<file path="src/rtl/if_stage_pkg.sv">
`default_nettype none
// ============================================================================
//  Module      : if_stage_pkg
//  Description : Shared definitions for the instruction-fetch stage: the NOP
//                encoding and the fetch FSM state encoding.
//  Revision    : 1.0 - initial release
// ============================================================================
package if_stage_pkg;

    // addi x0, x0, 0
    localparam logic [31:0] NOP_INST = 32'h0000_0013;

    typedef enum logic [1:0] {
        S_REQ  = 2'd0,   // driving a fetch request
        S_WAIT = 2'd1,   // request accepted, awaiting response
        S_HOLD = 2'd2,   // response parked while decode is stalled
        S_DROP = 2'd3    // redirected while in flight, discard next response
    } fetch_state_t;

endpackage
`default_nettype wire

</file>
<file path="src/rtl/if_stage.sv">
`default_nettype none
// ============================================================================
//  Module      : if_stage
//  Description : Instruction-fetch stage. Issues one imem read per PC value
//                (at most one outstanding), owns the IF/ID register and a
//                1-entry hold buffer for decode stalls, and drives pause back
//                to the PC register. Redirects discard in-flight fetches.
//  Revision    : 1.0 - initial release
// ============================================================================
module if_stage
    import if_stage_pkg::*;
#(
    parameter int          XLEN = 32,
    parameter logic [31:0] NOP  = NOP_INST
) (
    input  logic            clock,
    input  logic            reset,
    input  logic [XLEN-1:0] pc,
    input  logic            flush,
    input  logic            stall,
    output logic            pause,
    output logic            imem_req_valid,
    input  logic            imem_req_ready,
    output logic [XLEN-1:0] imem_req_addr,
    input  logic            imem_rsp_valid,
    input  logic [31:0]     imem_rsp_data,
    output logic            id_valid,
    output logic [XLEN-1:0] id_pc,
    output logic [31:0]     id_inst
);

    fetch_state_t    state;
    fetch_state_t    state_next;

    logic [XLEN-1:0] req_pc;
    logic            hold_valid;
    logic [31:0]     hold_data;
    logic [XLEN-1:0] hold_pc;

    logic            accept;
    logic            deliver;
    logic            park;
    logic [XLEN-1:0] deliver_pc;
    logic [31:0]     deliver_inst;

    // Request interface: only in REQ, and never while reset is held.
    assign imem_req_valid = (state == S_REQ) && !reset;
    assign imem_req_addr  = pc;
    assign accept         = imem_req_valid && imem_req_ready;

    // PC advances once per delivered instruction; a redirect always releases it.
    assign pause = reset || !(deliver || flush);

    // Next-state logic plus deliver/park decisions.
    always_comb begin
        state_next   = state;
        deliver      = 1'b0;
        park         = 1'b0;
        deliver_pc   = req_pc;
        deliver_inst = imem_rsp_data;
        case (state)
            S_REQ: begin
                if (accept)
                    state_next = flush ? S_DROP : S_WAIT;
            end
            S_WAIT: begin
                if (imem_rsp_valid) begin
                    if (flush) begin
                        state_next = S_REQ;
                    end else if (stall) begin
                        park       = 1'b1;
                        state_next = S_HOLD;
                    end else begin
                        deliver    = 1'b1;
                        state_next = S_REQ;
                    end
                end else if (flush) begin
                    state_next = S_DROP;
                end
            end
            S_HOLD: begin
                deliver_pc   = hold_pc;
                deliver_inst = hold_data;
                if (flush) begin
                    state_next = S_REQ;
                end else if (!stall) begin
                    deliver    = hold_valid;
                    state_next = S_REQ;
                end
            end
            S_DROP: begin
                if (imem_rsp_valid)
                    state_next = S_REQ;
            end
            default: state_next = S_REQ;
        endcase
    end

    // Fetch FSM state register.
    always_ff @(posedge clock) begin
        if (reset) state <= S_REQ;
        else       state <= state_next;
    end

    // Capture the PC of the accepted request so the response can be tagged.
    always_ff @(posedge clock) begin
        if (reset)       req_pc <= '0;
        else if (accept) req_pc <= pc;
    end

    // One-entry hold buffer: filled on a stalled response, emptied on
    // delivery or redirect.
    always_ff @(posedge clock) begin
        if (reset) begin
            hold_valid <= 1'b0;
            hold_data  <= NOP;
            hold_pc    <= '0;
        end else if (park) begin
            hold_valid <= 1'b1;
            hold_data  <= imem_rsp_data;
            hold_pc    <= req_pc;
        end else if (state == S_HOLD && (flush || !stall)) begin
            hold_valid <= 1'b0;
        end
    end

    // IF/ID register: reset > flush > stall > deliver > bubble.
    always_ff @(posedge clock) begin
        if (reset) begin
            id_valid <= 1'b0;
            id_pc    <= '0;
            id_inst  <= NOP;
        end else if (flush) begin
            id_valid <= 1'b0;
            id_inst  <= NOP;
        end else if (stall) begin
            id_valid <= id_valid;
        end else if (deliver) begin
            id_valid <= 1'b1;
            id_pc    <= deliver_pc;
            id_inst  <= deliver_inst;
        end else begin
            id_valid <= 1'b0;
            id_inst  <= NOP;
        end
    end

endmodule
`default_nettype wire

</file>
<file path="config.mk">
export PLATFORM = asap7
export DESIGN_NAME = if_stage
export DESIGN_NICKNAME = d
export VERILOG_FILES = /design/src/rtl/if_stage_pkg.sv /design/src/rtl/if_stage.sv
export SDC_FILE = /design/constraint.sdc
export NUM_CORES = 1
export LEC_CHECK = 0
export ABC_AREA = 1
export ABC_CLOCK_PERIOD_IN_PS = 260
export BUFFER_PORTS_ARGS = -buffer_cell BUFx2_ASAP7_75t_R
export CORE_MARGIN = 2.5
export CORE_UTILIZATION = 58
export CORNER = TC
export CTS_BUF_LIST = BUFx4_ASAP7_75t_R
export DETAILED_ROUTE_END_ITERATION = 6
export GPL_TIMING_DRIVEN = 0
export MAX_ROUTING_LAYER = M5
export PLACE_DENSITY_LB_ADDON = 0.25
export SLEW_MARGIN = 20
export SYNTH_ARGS = -nofsm -noshare
export SYNTH_HDL_FRONTEND = slang
export SYNTH_SLANG_ARGS = --single-unit
</file>
<file path="constraint.sdc">
# times in ps, capacitances in fF
create_clock -name clock -period 260 [get_ports clock]
set_input_delay 52 -clock clock [delete_from_list [all_inputs] [get_ports clock]]
set_output_delay 52 -clock clock [all_outputs]
set_load 5 [all_outputs]
</file>
==> metrics, run 1 <==
Post-Route WL=2.636 mm; H-Tree Depth=4; failing checks=setup timing; highest achievable clock rate=3166 MHz; vias in the first global route=7694; final instance area=149.1 sq um; WL per Instance=2.032 um; Power Dens Cells=12490 nW/um^2; fin crit share=1.215; initial drt markers=163; Fin Hold WS=8.030 ps; number of distinct library cells after synthesis=21; crit path DAT=264 ps; CP Cell Sequence=BUFx6f, BUFx6f, NAND2x2, NOR2x1, OAI21x1, AO21x1, BUFx3; initial core utilization=0.5988; Worst Setup Start Kind=flip-flop; # rows=51; pre-CTS setup slack=-17.89 ps; clk root buf=BUFx4; RSZ-0062 raised after global routing=yes; ant diodes=0; syn_nets=959; drt drc=0; most frequent cell on the critical path=BUFx6f; Core Area=194.1 sq um; Crit path max-delay family=buffers and inverters; CTS buffer count=17; Largest stage delay, worst path=57 ps; post-synthesis sequential area ratio=0.4115; Req. time, crit path=208 ps; CP max-delay cell=DFFHQNx1; final worst slack=-55.89 ps; Max Cap Viol=0; Layout area overhead=28.33%; largest net degree at the start of global routing=17; share of post-route cells with drive strength above 1=0.4192; crit path buf inv count=3; Clock Skews=5.706 ps; Slew Limit Fails=0; drt first pass iters=4; DP Area=131.2 sq um; deepest clock path buffer count=2; peak supply drop=4972 uV; all-layer global routing usage=0.1075; Antenna Nets Post-Route=0; Max FO, Critical Path=3; Hold Vio Cnt, Final=0; clock slew at reported path FFs=29 ps; Vias/cell=6.510; min Tclk post-route=315.9 ps; TritonCTS clock tree=built; Final nets=1252; die width=19.15 um; Syn Std Cell Area=116.2 sq um; Slew @ Worst Pin=74.82 ps; number of I/O pins=169; die area=366.9 sq um; buffers added on ports=165; Pwr Total=1862 uW; crit end category=output port; Final HPWL DP=1.936 mm; Syn Inst Count=889; routability cong.=0.6073; FF+latch count, synth=164; die height=19.15 um; max_slew headroom=0.7662; status=finished with violations; Pleak=0.1497 uW; Clock Latency Late Sink=78 ps; first-pass GRT wire length=3.919 mm; Synth Warn #=1; DR vias=8443; crit path kind=reg2out; CTS Sinks=164; final setup vio count=79; Syn Area/Cell=0.1307 sq um; Hold Path Class=in2reg; total global routing overflow=0; Final Core Density=0.7684
## worst register-to-register path, stage by stage (launching register included)
cell	delay [ps]
DFFHQNx1	56
BUFx6f	23
BUFx6f	19
BUFx6f	18
NAND2x2	15
NOR2x2	15
BUFx6f	22
NAND2x2	18
BUFx3	26
BUFx6f	21
OAI21x1	13
AOI21x1	14
## layer usage
layer | wire (um) | GRT usage | vias to the layer above
M7 | 0 | - | -
M6 | 0 | - | 0
M5 | 127 | 0.02651 | 0
M4 | 328 | 0.04667 | 111
M3 | 1257 | 0.1593 | 426
M2 | 922 | 0.1721 | 4452
M1 | - | - | 3454
## final timing paths
kind | startpoint | end | slack (ps) | cells after the start
setup / recovery | state[0] | pause | -56 | 7
hold / removal | flush | id_inst[0] | 8 | 3
setup reg to reg | state[1] | req_pc[18] | -14 | 11
hold reg to reg | hold_pc[15] | hold_pc[15] | 51 | 1
## registers in the layout (all words and copies together), names as in the netlist
register and flops:
hold_valid 1, req_pc 32, hold_pc 32, hold_data 32
id_pc 32, id_valid 1, id_inst 32, state 2
## report_power, final
part           leakage, uW  internal [uW]  switching, uW  total (uW)
sequential          0.0361            817           34.3         851
combinational        0.110            252            324         576
clock              0.00364            147            289         436
total                0.150           1220            647        1860
## synth_stat cells, drive strengths merged
library cell    n  area (sq um)
OAI21         133         15.51
AOI21         131         15.28
NAND3           1        0.1604
NAND2         101         8.952
OA211           1        0.1166
BUF           102         8.646
NOR2           43         3.878
AND2           33         2.887
AO21           68         5.949
DFFHQN        164         47.82
OAI22           1        0.1458
OA21           33         3.368
INV            78         3.485
## through the flow
stage | instances | setup TNS, ps
after CTS | 1264 | -117.7
after global routing | 1297 | -1359
final | 1297 | -644.8
after floorplan | 889 | 0
after global placement | 1156 | -1454
after detailed placement | 1156 | -1639
## cells in the final DEF (no fill, tap or decap)
cell      netlist  routed
AND2x2         33      17
AND2x4          0      16
AO21x1         68      68
AOI21x1       131     131
BUFx12f         0      14
BUFx2          77     293
BUFx3           8      28
BUFx4           0      17
BUFx4f          3       2
BUFx5           2       2
BUFx6f         12      36
DFFHQNx1      164     164
INVx1          75      75
INVx2           1       3
INVx3           2       4
INVx4           0       5
INVx6           0       6
NAND2x1        99      82
NAND2x2         2      20
NAND3x2         0       1
NOR2x1         41      40
NOR2x2          2       3
OA211x2         1       1
OA21x2         33      33
OAI21x1       133     133
OAI22x1         1       1
## layout make-up
| type | count | area (sq um) |
|---|---|---|
| Multi-Input combinational cell | 546 | 58.51 |
| Timing Repair Buffer | 275 | 23.42 |
| Tap cell | 102 | 2.974 |
| Inverter | 78 | 3.528 |
| Fill cell | 939 | 44.95 |
| Buffer | 100 | 9.783 |
| Sequential cell | 164 | 47.82 |
| Clock inverter | 15 | 1.356 |
| Clock buffer | 17 | 1.735 |
## repair_timing
action,CTS,global route
endpoints found under the setup margin,112,143
gates cloned,2,11
gates resized for setup,30,108
hold buffers,64,0
pin swaps,5,27
hold endpoints to repair,64,0
setup buffers,10,26
## cell families (layout without fill, tap and decap cells)
| group | count (synthesis) | count (layout) | synth area share |
|---|---|---|---|
| buf+inv | 180 | 485 | 0.1044 |
| flops | 164 | 164 | 0.4115 |
| simple gates | 178 | 179 | 0.1366 |
| compound gates | 367 | 367 | 0.3474 |
No activity file was read; power rests on OpenSTA's default activity.
==> run 2, diff against run 1 <==
--- a/config.mk
+++ b/config.mk
@@ -20,3 +20,4 @@
 export SYNTH_ARGS = -nofsm -noshare
 export SYNTH_HDL_FRONTEND = slang
 export SYNTH_SLANG_ARGS = --single-unit
+export TNS_END_PERCENT = 1
==> run 2 against run 1 <==
The flow still finishes with violations (setup timing). First-iteration DRC count is 21% lower. Via count fell by 4.5%. Largest power group unchanged. Die area unchanged.
==> metrics, run 2 (synthesis results as in run 1) <==
status=finished with violations; failing checks=setup timing; CTS Sinks=164; clk root buf=BUFx4; die height=19.15 um; # rows=51; Fin Hold WS=9.094 ps; initial drt markers=129; Largest stage delay, worst path=57 ps; first-pass GRT wire length=3.880 mm; Clock Skews=5.322 ps; Max FO, Critical Path=3; WL per Instance=1.933 um; Hold Path Class=in2reg; vias in the first global route=7656; CTS buffer count=17; Clock Latency Late Sink=77 ps; Antenna Nets Post-Route=0; H-Tree Depth=4; drt drc=0; Worst Setup Start Kind=flip-flop; most frequent cell on the critical path=BUFx6f; Core Area=194.1 sq um; DR WL M4=314 um; Req. time, crit path=208 ps; clock slew at reported path FFs=29 ps; Vias/cell=6.388; Final HPWL DP=1.936 mm; initial core utilization=0.5988; Multi-input gate area=56.50 sq um; Slew Limit Fails=0; all-layer global routing usage=0.1064; filler cell count=1046; DR vias=8062; post-route M2 wirelength=886 um; RSZ-0062 raised after global routing=yes; share of post-route cells with drive strength above 1=0.3879; Pleak=0.1305 uW; drt first pass iters=4; total global routing overflow=0; FF+latch area=47.82 sq um; highest achievable clock rate=3174 MHz; crit path kind=reg2out; buffers added on ports=165; setup TNS=-150.6 ps; fin crit share=1.212; Post-Route WL=2.439 mm; CP Cell Sequence=BUFx6f, BUFx6f, NAND2x2, NOR2x1, OAI21x1, AO21x1, BUFx3; Hold Vio Cnt, Final=0; final worst slack=-55.08 ps; commonest non-fill, non-tap cell in the layout=BUFx2; Layout area overhead=21.44%; Final nets=1217; CP max-delay cell=DFFHQNx1; min Tclk post-route=315.1 ps; Power Dens Cells=12750 nW/um^2; deepest clock path buffer count=2; routed wl M3=1.107 mm; pre-CTS setup slack=-17.89 ps; die area=366.9 sq um; most frequent cells in the layout=BUFx2 (300), DFFHQNx1 (164), OAI21x1 (133); number of I/O pins=169; ant diodes=0; routability cong.=0.6073; Final Core Density=0.7271; Pwr Total=1799 uW; largest net degree at the start of global routing=17; max_slew headroom=0.7648; peak supply drop=4682 uV; crit path DAT=263 ps; Max Cap Viol=0; final setup vio count=34; Slew @ Worst Pin=75.27 ps; TritonCTS clock tree=built; die width=19.15 um; crit end category=output port
[run 2: changes by cell type in the layout (fill, tap and decap cells not counted), sizes merged]
cell | previous run | this run
BUF | 392 | 358
NAND2 | 102 | 101
[run 2: per-stage QoR]
stage,instances,instance area [sq um]
CTS,1260,140.4
global placement,1156,131.2
finish,1262,141.1
detailed placement,1156,131.2
floorplan,889,116.2
global route,1262,141.1
[run 2: metal layers]
layer,part of all wire,global-route usage
M2,0.36,0.1708
M3,0.45,0.1567
M4,0.13,0.04667
M5,0.054,0.02651
M6,0,-
M7,0,-
[run 2: final timing paths]
check,from,endpoint,slack [ps],cells after the start
worst max-delay path,state[0],pause,-55,7
worst min-delay path,flush,id_inst[0],9,3
worst max register to register,state[0],req_pc[31],-3,9
worst min register to register,hold_pc[10],hold_pc[10],51,1
[run 2: worst max-delay path: cells and delay by family, from the launching register on]
kind / cells / cell delay (ps)
DFF: 1 / 57
and+or+nand+nor: 2 / 27
buffers and inverters: 3 / 64
AOI/OAI and AO/OA: 2 / 37
[run 2: report_power, final]
group / internal (uW) / switching [uW] / total (uW)
sequential: 817 / 33.9 / 850
combinational: 213 / 300 / 513
clock: 147 / 289 / 435
[run 2: what timing repair did]
action                                  CTS  global route
setup buffers                             8             2
hold buffers                             64             0
pin swaps                                 4             1
endpoints found under the setup margin  112           116
hold endpoints to repair                 64             0
resized for setup                        18            17
[run 2: layout make-up]
type	instances	share of cell area
Inverter	78	0.02500
Timing Repair Buffer	239	0.1264
Clock buffer	17	0.01229
Multi-Input combinational cell	545	0.4004
Tap cell	102	0.02108
Buffer	102	0.06643
Sequential cell	164	0.3389
Clock inverter	15	0.009608
